--- config.mk ---
export PLATFORM = ihp-sg13g2
export DESIGN_NAME = iterative_alu
export DESIGN_NICKNAME = d
export VERILOG_FILES = /design/src/rtl/iterative_alu.sv
export SDC_FILE = /design/constraint.sdc
export NUM_CORES = 1
export LEC_CHECK = 0
export ABC_AREA = 1
export BUFFER_PORTS_ARGS = -buffer_cell sg13g2_buf_2
export CAP_MARGIN = 40
export CORE_ASPECT_RATIO = 0.8
export CORE_MARGIN = 17
export CORE_UTILIZATION = 65
export CTS_CLUSTER_DIAMETER = 200
export DETAILED_ROUTE_END_ITERATION = 8
export GPL_ROUTABILITY_DRIVEN = 0
export PLACE_DENSITY = 0.88
export SLEW_MARGIN = 30
export SYNTH_ARGS = -nofsm -noshare
export SYNTH_HDL_FRONTEND = slang
export SYNTH_SLANG_ARGS = --single-unit
--- constraint.sdc ---
create_clock -name clk -period 4.4 [get_ports clk]
set_clock_uncertainty 0.2 [all_clocks]
set_input_delay 0 -clock clk [delete_from_list [all_inputs] [get_ports clk]]
set_output_delay 0 -clock clk [all_outputs]
set_load 0.01 [all_outputs]
--- src/rtl/iterative_alu.sv ---
// iterative_alu: multi-cycle integer execute unit for the RV32 EX stage.
// Logic/arithmetic ops complete in one cycle; shifts advance one bit per
// cycle. Results are returned on a valid/ready handshake.
//
// Ports:
//   clk, rst         - clock, synchronous active-high reset
//   flush            - synchronous pipeline flush, aborts in-flight op
//   in_valid/in_ready   - request handshake
//   alu_control      - 4-bit operation code
//   a, b             - operands (shift amount = b[$clog2(XLEN)-1:0])
//   out_valid/out_ready - result handshake
//   result, zero, err   - registered result, result==0, undefined-op flag
//   busy             - high while a multi-cycle shift is in progress
module iterative_alu #(
  parameter int unsigned XLEN = 32
) (
  input  logic            clk,
  input  logic            rst,
  input  logic            flush,
  input  logic            in_valid,
  output logic            in_ready,
  input  logic [3:0]      alu_control,
  input  logic [XLEN-1:0] a,
  input  logic [XLEN-1:0] b,
  output logic            out_valid,
  input  logic            out_ready,
  output logic [XLEN-1:0] result,
  output logic            zero,
  output logic            err,
  output logic            busy
);

  localparam int unsigned SHW = $clog2(XLEN);

  typedef enum logic [1:0] {
    S_IDLE,
    S_SHIFT,
    S_DONE
  } state_e;

  typedef enum logic [3:0] {
    OP_AND  = 4'b0000,
    OP_OR   = 4'b0001,
    OP_ADD  = 4'b0010,
    OP_XOR  = 4'b0011,
    OP_SLL  = 4'b0100,
    OP_SRL  = 4'b0101,
    OP_SUB  = 4'b0110,
    OP_SLT  = 4'b0111,
    OP_SLTU = 4'b1000,
    OP_SRA  = 4'b1001
  } op_e;

  state_e          state_q, state_d;
  logic [XLEN-1:0] result_q, result_d;
  logic            zero_q, zero_d;
  logic            err_q, err_d;
  logic [XLEN-1:0] sh_q, sh_d;
  logic [SHW-1:0]  cnt_q, cnt_d;
  logic [3:0]      op_q, op_d;

  logic [SHW-1:0]  shamt;
  logic            is_shift;
  logic            accept;
  logic [XLEN-1:0] alu_res;
  logic            alu_err;
  logic [XLEN-1:0] sh_next;

  assign shamt     = b[SHW-1:0];
  assign is_shift  = (alu_control == OP_SLL) || (alu_control == OP_SRL) ||
                     (alu_control == OP_SRA);
  assign in_ready  = (state_q == S_IDLE) || ((state_q == S_DONE) && out_ready);
  assign accept    = in_valid && in_ready && !flush;
  assign out_valid = (state_q == S_DONE);
  assign busy      = (state_q == S_SHIFT);
  assign result    = result_q;
  assign zero      = zero_q;
  assign err       = err_q;

  // Single-cycle datapath. Shift codes return `a`, which is the correct
  // answer only for a zero shift amount; non-zero shifts go through SHIFT.
  always_comb begin
    alu_res = '0;
    alu_err = 1'b0;
    case (alu_control)
      OP_AND:  alu_res = a & b;
      OP_OR:   alu_res = a | b;
      OP_ADD:  alu_res = a + b;
      OP_SUB:  alu_res = a - b;
      OP_XOR:  alu_res = a ^ b;
      OP_SLT:  alu_res[0] = $signed(a) < $signed(b);
      OP_SLTU: alu_res[0] = a < b;
      OP_SLL, OP_SRL, OP_SRA: alu_res = a;
      default: alu_err = 1'b1;
    endcase
  end

  // One-bit shift step. SRA replicates the current MSB, which never changes
  // during an arithmetic shift and so always equals the original a[XLEN-1].
  always_comb begin
    case (op_q)
      OP_SLL:  sh_next = {sh_q[XLEN-2:0], 1'b0};
      OP_SRA:  sh_next = {sh_q[XLEN-1], sh_q[XLEN-1:1]};
      default: sh_next = {1'b0, sh_q[XLEN-1:1]};
    endcase
  end

  always_comb begin
    state_d  = state_q;
    result_d = result_q;
    zero_d   = zero_q;
    err_d    = err_q;
    sh_d     = sh_q;
    cnt_d    = cnt_q;
    op_d     = op_q;

    if (flush) begin
      state_d = S_IDLE;
      cnt_d   = '0;
    end else begin
      case (state_q)
        S_SHIFT: begin
          sh_d  = sh_next;
          cnt_d = cnt_q - SHW'(1);
          if (cnt_q == SHW'(1)) begin
            result_d = sh_next;
            zero_d   = (sh_next == '0);
            err_d    = 1'b0;
            state_d  = S_DONE;
          end
        end
        S_DONE: begin
          if (out_ready) state_d = S_IDLE;
        end
        default: ;
      endcase

      // Accept is only possible in IDLE or a draining DONE, so it overrides
      // whatever the state-specific branch above decided.
      if (accept) begin
        if (is_shift && (shamt != '0)) begin
          sh_d    = a;
          cnt_d   = shamt;
          op_d    = alu_control;
          state_d = S_SHIFT;
        end else begin
          result_d = alu_res;
          zero_d   = (alu_res == '0);
          err_d    = alu_err;
          state_d  = S_DONE;
        end
      end
    end
  end

  always_ff @(posedge clk) begin
    if (rst) begin
      state_q  <= S_IDLE;
      result_q <= '0;
      zero_q   <= 1'b0;
      err_q    <= 1'b0;
      sh_q     <= '0;
      cnt_q    <= '0;
      op_q     <= OP_AND;
    end else begin
      state_q  <= state_d;
      result_q <= result_d;
      zero_q   <= zero_d;
      err_q    <= err_d;
      sh_q     <= sh_d;
      cnt_q    <= cnt_d;
      op_q     <= op_d;
    end
  end

endmodule

---- Word-level counts from Yosys, hierarchy flattened ----
Index checks and enable logic that the tools add are counted.
storage, ports and cells
  logic and storage cells ................. 78
  register bits ........................... 77
operators by class
  reductions and logical operators ........ 19
  magnitude comparators ................... 2
  add/subtract/negate cells ............... 3
  bitwise logic cells ..................... 4
  equality and inequality tests ........... 16
  mux-type cells .......................... 27
operator list
  cell                                                                    count
  32-bit two-way mux                                                      7
  31-bit case mux with 6 select lines                                     1
  32-bit logical NOT                                                      2
  32-bit < comparator                                                     2
  32-bit case mux with 2 select lines                                     1
  32-bit adder                                                            1
  32-bit AND                                                              1
  32-bit bitwise OR                                                       1
  32-bit subtractor                                                       1
  32-bit XOR                                                              1
  4-bit by 3-bit equality test with 1-bit output (second input constant)  5
  5-bit two-way mux                                                       3
  4-bit equality test (second input constant)                             3
  10-bit OR reduction                                                     1
  1-bit two-way mux                                                       9
  4-bit by 2-bit equality test with 1-bit output (second input constant)  2
  2-bit two-way mux                                                       4
  1-bit case mux with 8 select lines                                      1
  3-bit by 1-bit != test with 1-bit output (second input constant)        2
  3-bit AND reduction                                                     2
  5-bit by 1-bit equality test with 1-bit output (second input constant)  1
  5-bit nonzero test                                                      1
  5-bit by 1-bit subtractor with 5-bit output (second input constant)     1
  4-bit by 1-bit equality test with 1-bit output (second input constant)  1
  12 further kinds                                                        17

---- Longest topological paths before layout ----
Gate-level depths: netlist of the first run.
  depth in word-level cells ............... 7
  gate-level depth with buffers ........... 51
  depth with buffers taken out ............ 50

---- Worst setup path before layout of the first run ----
OpenSTA, ideal clock, no wires.
  path type ............................... input to register
  from .................................... input b[1]
  to ...................................... register zero_q (netlist: zero)
  slack ................................... 1557 ps
  cell stages on the path ................. 38
  arrival ................................. 2521 ps
  buffers on the path ..................... 1
  data required time ...................... 4078 ps
  cell sequence ........................... buf_16 xnor2_1 nor2_2 a21oi_2 o21ai_1 a21oi_2 nor2b_2 nand3_1 nand2_2 nand2_2 nand2b_2 nand2_1 nand2b_2 nand3_1 nand2b_2 nand2_1 nand2b_2 nand2_2 [2 not listed] nor2_2 nand2_1 nand2_2 nand2_2 a21oi_2 nand2_2 nand2_1 nand2_2 a21oi_2 nand3_1 o21ai_1 xnor2_1 a21oi_1 nor2b_2 nand2_1 nor2_2 nand2_2 a21oi_2
between the ends
  cells in the longest elaborated chain, start to end .. 5
  elaborated cells on any way between the ends .. 14
  those cells by class .................... 2 x add/sub; 2 x order compare; 4 x mux; 3 x bitwise; 3 x reduce/logical
ends and longest elaborated chain
  what                                                                                              RTL line  text
  start, declared                                                                                   24        input logic [XLEN-1:0] b,
  32-bit subtractor, or another cell as far along                                                   89        OP_SUB: alu_res = a - b;
  31-bit case mux with 6 select lines / 1-bit case mux with 8 select lines (equally long branches)  85        case (alu_control)
  32-bit logical NOT                                                                                148       zero_d = (alu_res == '0);
  1-bit two-way mux *                                                                               141       if (is_shift && (shamt != '0)) begin
  1-bit two-way mux *                                                                               140       if (accept) begin
  end signal, assigned                                                                              168       zero_q <= zero_d;
  end, declared                                                                                     56        logic zero_q, zero_d;
Every way passes the cells marked *; elsewhere a longest branch is shown, timed or not.
A chain may end at the register's enable or synchronous reset.

---- Final worst setup path of the first run ----
  from .................................... input b[3]
  to ...................................... register zero_q (netlist: zero)
The elaborated chain is that of the path after synthesis.

==> metrics, run 1 <==
Die Width=200.4 um; synth unique cells=35; H-tree levels=4; grt ovf=0; largest net degree at the start of global routing=17; post-synthesis mux area share=0%; Yosys warning count=1; simple-gate area share of the yosys netlist=34.96%; max-fanout violation count=1; Total Wirelength=39800 um; Worst EP required=4.38 ns; via count=10260; latest clock arrival within the worst-skew pair=0.30 ns; layout cell share with drive strength beyond 1=14.52%; ANT nets after route=0; max_slew headroom=80.83%; PnR worst setup slack=-0.1067 ns; CP dominant cell by count=buf_1; power per cell area=124.7 nW/um^2; CTS root buffer=buf_8; DR vias/cell=6.392; Max-Cap Viols=0; post-synthesis xor/xnor area fraction=1.814%; Synth top cells by count=nand2_1 (225), inv_1 (175), a21oi_1 (171); drt drc=0; cell count after synthesis=1323; sequential cell area fraction in the yosys report=26.19%; cell row count=34; design area=17570 um^2; endpoint class of the critical path=flip-flop; Die Ht=167.2 um; Final min period=4.507 ns; largest family of logic cells by synthesized area=simple AND/OR/NAND/NOR gates; CP arrival=4.49 ns; initial core utilization=67.49%; ANT cells=0; Synth Flop Type=dfrbpq_1; Die Area=33500 um^2; pre-CTS setup slack=1.021 ns; CTS max path bufs=2; Synth Register Bits=77; worst slew pin tran=0.4806 ns; # nets final=1677; Peak Freq=0.2219 GHz; vias in the first global route=9339; Final Hold Fails=0; first-pass GRT wire length=60490 um; outcome=finished, violations left; HP Class=in -> reg; Crit-path slowest cell=dlygate4sd3_1; I/O Buffers=109; Post-DP Area=15820 um^2; Num Clock Sinks=77; Fin Hold WS=0.02610 ns; hpwl dp=29480 um; Startpoint Class=primary input; CTS tree=done; P_leak=346.2 nW; failing checks=max-fanout violations, negative setup slack; number of max-slew violations in the final report=0; critical path type=in -> reg; Max stage delay on crit path=0.37 ns; Final Cycle Share=102.4%; Synth top area share=26.19%; Final setup viols=1; TNS Setup=-0.1067 ns; initial DRC count=1043; placed insts=1514; drt wl/cell=24.80 um; syn avg cell area=10.89 um^2; top post-synthesis cells by area=dfrbpq_1 (26%), nand2_1 (11%), a21oi_1 (11%); Clock transition at path regs=0.03 ns; Post-Syn Area=14400 um^2; area fraction in compound gates after synthesis=25.30%; Yosys top cell by area=dfrbpq_1; num ports=110; critical path peak fanout=5; Max IR drop VDD=5208 uV; total track usage=15.19%; 1st-pass router iterations=5; Tap Count=0; count leader, synth=nand2_1; initial antenna violation count=0; synthesis-to-layout area growth=21.95%; core box area=21340 um^2; non-filler cells in the finished layout=1605; CTS buffer count=17
==> sequential cells by signal (all words and copies together) (netlist names) <==
signal,count
sh_q,32
state_q,2
zero,1
result,32
err,1
cnt_q,5
op_q,4
==> cell usage in the layout, fill, tap and decap left out, types with 23 or more instances in the layout <==
master           n
nand2b_1        23
a21oi_1        171
buf_2          107
nor2_1         143
dlygate4sd3_1   49
buf_1           98
o21ai_1        117
dfrbpq_1        77
nand2_1        225
tiehi           77
a22oi_1         50
nand2_2         63
inv_1          178
nand3_1         65
==> per-stage QoR <==
stage                     util [%]  power [mW]
after global routing         82.30       2.263
after global placement       74.12       1.336
after detailed placement     74.12       1.345
after floorplan                  -       1.242
final                        82.30       2.190
after CTS                    81.53       2.167
==> cell type report <==
cell class,count,area (um^2)
Sequential cell,77,3772
Inverter,181,1007
Tie cell,77,558.8
Clock buffer,17,749.3
Fill cell,948,3778
Timing Repair Buffer,256,2511
Multi-Input combinational cell,994,8952
Clock inverter,3,16.33
==> final timing paths <==
| path | to | start | cells past startpoint | slack, ns |
|---|---|---|---|---|
| worst max-delay path | zero$_SDFFE_PP0N_ | b[3] | 49 | -0.11 |
| worst min-delay path | result[0]$_SDFFE_PP0N_ | b[31] | 7 | 0.03 |
| worst max register to register | sh_q[1]$_SDFFE_PP0N_ | state_q[0]$_SDFFE_PP0P_ | 11 | 1.68 |
| worst min register to register | result[6]$_SDFFE_PP0N_ | result[6]$_SDFFE_PP0N_ | 2 | 0.10 |
==> routing by layer <==
layer / global-route usage (%) / wire, um
Metal2: 37.18 / 17920
Metal4: 0.8076 / 4498
Metal3: 24.10 / 17230
Metal5: 0 / 144
==> worst max-delay path: cells and delay by family <==
family | cells | cell delay (ns)
AOI/OAI and AO/OA | 3 | 0.29
and+or+nand+nor | 22 | 2.15
buffers and inverters | 24 | 2.03
==> kinds of logic (layout without fill, tap and decap cells) <==
family,count (synthesis),in the layout
buf+inv,251,457
compound gates,372,372
xor+xnor,18,18
other cells,1,77
simple gates,604,604
flops,77,77
==> report_power, final <==
| part | total [mW] | switching [mW] | internal (mW) |
|---|---|---|---|
| Sequential | 0.974 | 0.00651 | 0.968 |
| Combinational | 0.419 | 0.267 | 0.152 |
| Clock | 0.797 | 0.251 | 0.546 |
==> what timing repair did <==
item	4_1_cts	5_1_grt
endpoints found under the hold margin	63	0
resized for setup	0	3
setup buffers	0	22
hold buffers	50	0
endpoints found under the setup margin	0	2
No activity file was read; power rests on OpenSTA's default activity.
==> run 2, diff against run 1 <==
--- a/config.mk
+++ b/config.mk
@@ -8,13 +8,15 @@
 export ABC_AREA = 1
 export BUFFER_PORTS_ARGS = -buffer_cell sg13g2_buf_2
 export CAP_MARGIN = 40
+export CELL_PAD_IN_SITES_DETAIL_PLACEMENT = 0
+export CELL_PAD_IN_SITES_GLOBAL_PLACEMENT = 2
 export CORE_ASPECT_RATIO = 0.8
 export CORE_MARGIN = 17
-export CORE_UTILIZATION = 65
+export CORE_UTILIZATION = 38
 export CTS_CLUSTER_DIAMETER = 200
 export DETAILED_ROUTE_END_ITERATION = 8
 export GPL_ROUTABILITY_DRIVEN = 0
-export PLACE_DENSITY = 0.88
+export PLACE_DENSITY_LB_ADDON = 0.1
 export SLEW_MARGIN = 30
 export SYNTH_ARGS = -nofsm -noshare
 export SYNTH_HDL_FRONTEND = slang
==> run 2 against run 1 <==
The flow finishes with violations (max-fanout violations). Die area increased by 56%. Fmax increased by 20%. Combinational power decreased by 2%. Non-clock buffer count decreased by 14. Critical path depth increased by 3. Setup slack improved by 0.74 ns. Global-route usage decreased by 4.8 points. Power about the same. Largest power group unchanged. Highest routed layer unchanged.
==> metrics, run 2 (synthesis gave the netlist of run 1 again) <==
outcome=finished, violations left; failing checks=max-fanout violations; initial DRC count=423; # nets final=1663; Die Area=52380 um^2; Crit-path slowest cell=dlygate4sd3_1; HP Class=in -> reg; synthesis-to-layout area growth=21.27%; Tap Count=0; TNS Setup=0 ns; hpwl dp=33120 um; Metal3 wire length=20210 um; CTS root buffer=buf_8; Clock transition at path regs=0.03 ns; Max IR drop VDD=6934 uV; layout cell share with drive strength beyond 1=14.64%; setup repair after global routing missed its margin=no; worst slew pin tran=0.4659 ns; Final min period=3.764 ns; drt wl/cell=25.64 um; power per cell area=125.4 nW/um^2; vias in the first global route=9651; 1st-pass router iterations=4; critical path type=in -> reg; Worst R2R Path Depth=13; initial antenna violation count=0; core box area=36900 um^2; Metal2 wire length=19870 um; total track usage=10.36%; Max stage delay on crit path=0.39 ns; grt ovf=0; via count=9151; number of max-slew violations in the final report=0; Fin Hold WS=0.03219 ns; Worst Hold Launch=b[31]; P_leak=1269 nW; Crit Reg-Reg Endpoint=zero$_SDFFE_PP0N_; Startpoint Class=primary input; Max-Cap Viols=0; CP dominant cell by count=nand2_2; Final Hold Fails=0; latest clock arrival within the worst-skew pair=0.30 ns; I/O Buffers=109; Peak Freq=0.2657 GHz; Final Cycle Share=85.55%; RR Startpoint=op_q[2]$_SDFFE_PP0P_; Top Layer Used=Metal5; commonest cells after routing, fill and taps aside=nand2_1 (225), inv_1 (178), a21oi_1 (171); max-fanout violation count=1; DR WL Metal4=703 um; CTS tree=done; CP arrival=3.75 ns; ANT cells=0; most common cell after layout, fill and taps aside=nand2_1; DR vias/cell=5.752; CTS max path bufs=2; num ports=110; Final setup viols=0; Num Clock Sinks=77; drt drc=0; first-pass GRT wire length=62910 um; cell row count=45; r2r setup slk=1.77 ns; H-tree levels=4; hold depth=8; Post-DP Area=15860 um^2; Total Wirelength=40800 um; ANT nets after route=0; max_slew headroom=81.42%; CTS buffer count=17; Die Width=251.7 um; PnR worst setup slack=0.6358 ns; design area=17470 um^2; pre-CTS setup slack=0.8699 ns; endpoint class of the critical path=flip-flop; critical path peak fanout=4; Die Ht=208.1 um; largest net degree at the start of global routing=17; initial core utilization=39.03%; overall power=2.190 mW; Worst EP required=4.38 ns; Min-Delay Endpoint=zero$_SDFFE_PP0N_
## run 2: cell types whose count changed in the layout (fill, tap and decap cells not counted)
cell | before | now
nor4_1 | 9 | 10
buf_2 | 107 | 109
dlygate4sd3_1 | 49 | 51
buf_4 | 2 | 1
buf_1 | 98 | 81
nor4_2 | 1 | 0
## run 2: per-stage QoR
stage | util [%] | instances
floorplan | - | 1399
global placement | 42.97 | 1519
detailed placement | 42.97 | 1519
CTS | 47.35 | 1591
global route | 47.34 | 1591
finish | 47.34 | 1591
## run 2: power breakdown
group          internal (mW)  switching, mW
registers              0.968        0.00608
logic                  0.150          0.260
clock network          0.546          0.260
total                   1.66          0.526
## run 2: worst max-delay path, delay by kind of cell
family                 cells  cell delay [ns]
AND/OR/NAND/NOR           46             2.62
buffers and inverters      4             0.90
AO/OA/AOI/OAI              2             0.20
## run 2: layer usage
layer | GRT usage [%] | vias to the layer above
Metal5 | 0 | -
Metal4 | 0 | 3
Metal1 | - | 4858
Metal2 | 22.81 | 4150
Metal3 | 18.96 | 140
## run 2: worst max path at each step
| stage | to | slack, ns | start | depth (start not counted) |
|---|---|---|---|---|
| 2_1_floorplan | zero$_SDFFE_PP0N_ | 1.56 | b[1] | 38 |
| 3_3_place_gp | zero$_SDFFE_PP0N_ | 0.88 | b[1] | 38 |
| 3_5_place_dp | zero$_SDFFE_PP0N_ | 0.87 | b[1] | 38 |
| 4_1_cts | zero$_SDFFE_PP0N_ | 0.32 | a[1] | 52 |
| 5_1_grt | zero$_SDFFE_PP0N_ | 0.32 | a[2] | 51 |
| 6_report | result[0]$_SDFFE_PP0N_ | 0.64 | a[0] | 52 |
## run 2: final cells by class
type,count,area (um^2)
Timing Repair Buffer,242,2424
Clock buffer,17,749.3
Tie cell,77,558.8
Fill cell,2439,19440
Sequential cell,77,3772
Inverter,181,1007
Clock inverter,3,16.33
Multi-Input combinational cell,994,8941
## run 2: timing repair
action                     4_1_cts  5_1_grt
hold buffers                    52        0
setup buffers                    0        1
setup endpoints to repair        0        1
resized for setup                0        1
hold endpoints to repair        58        0
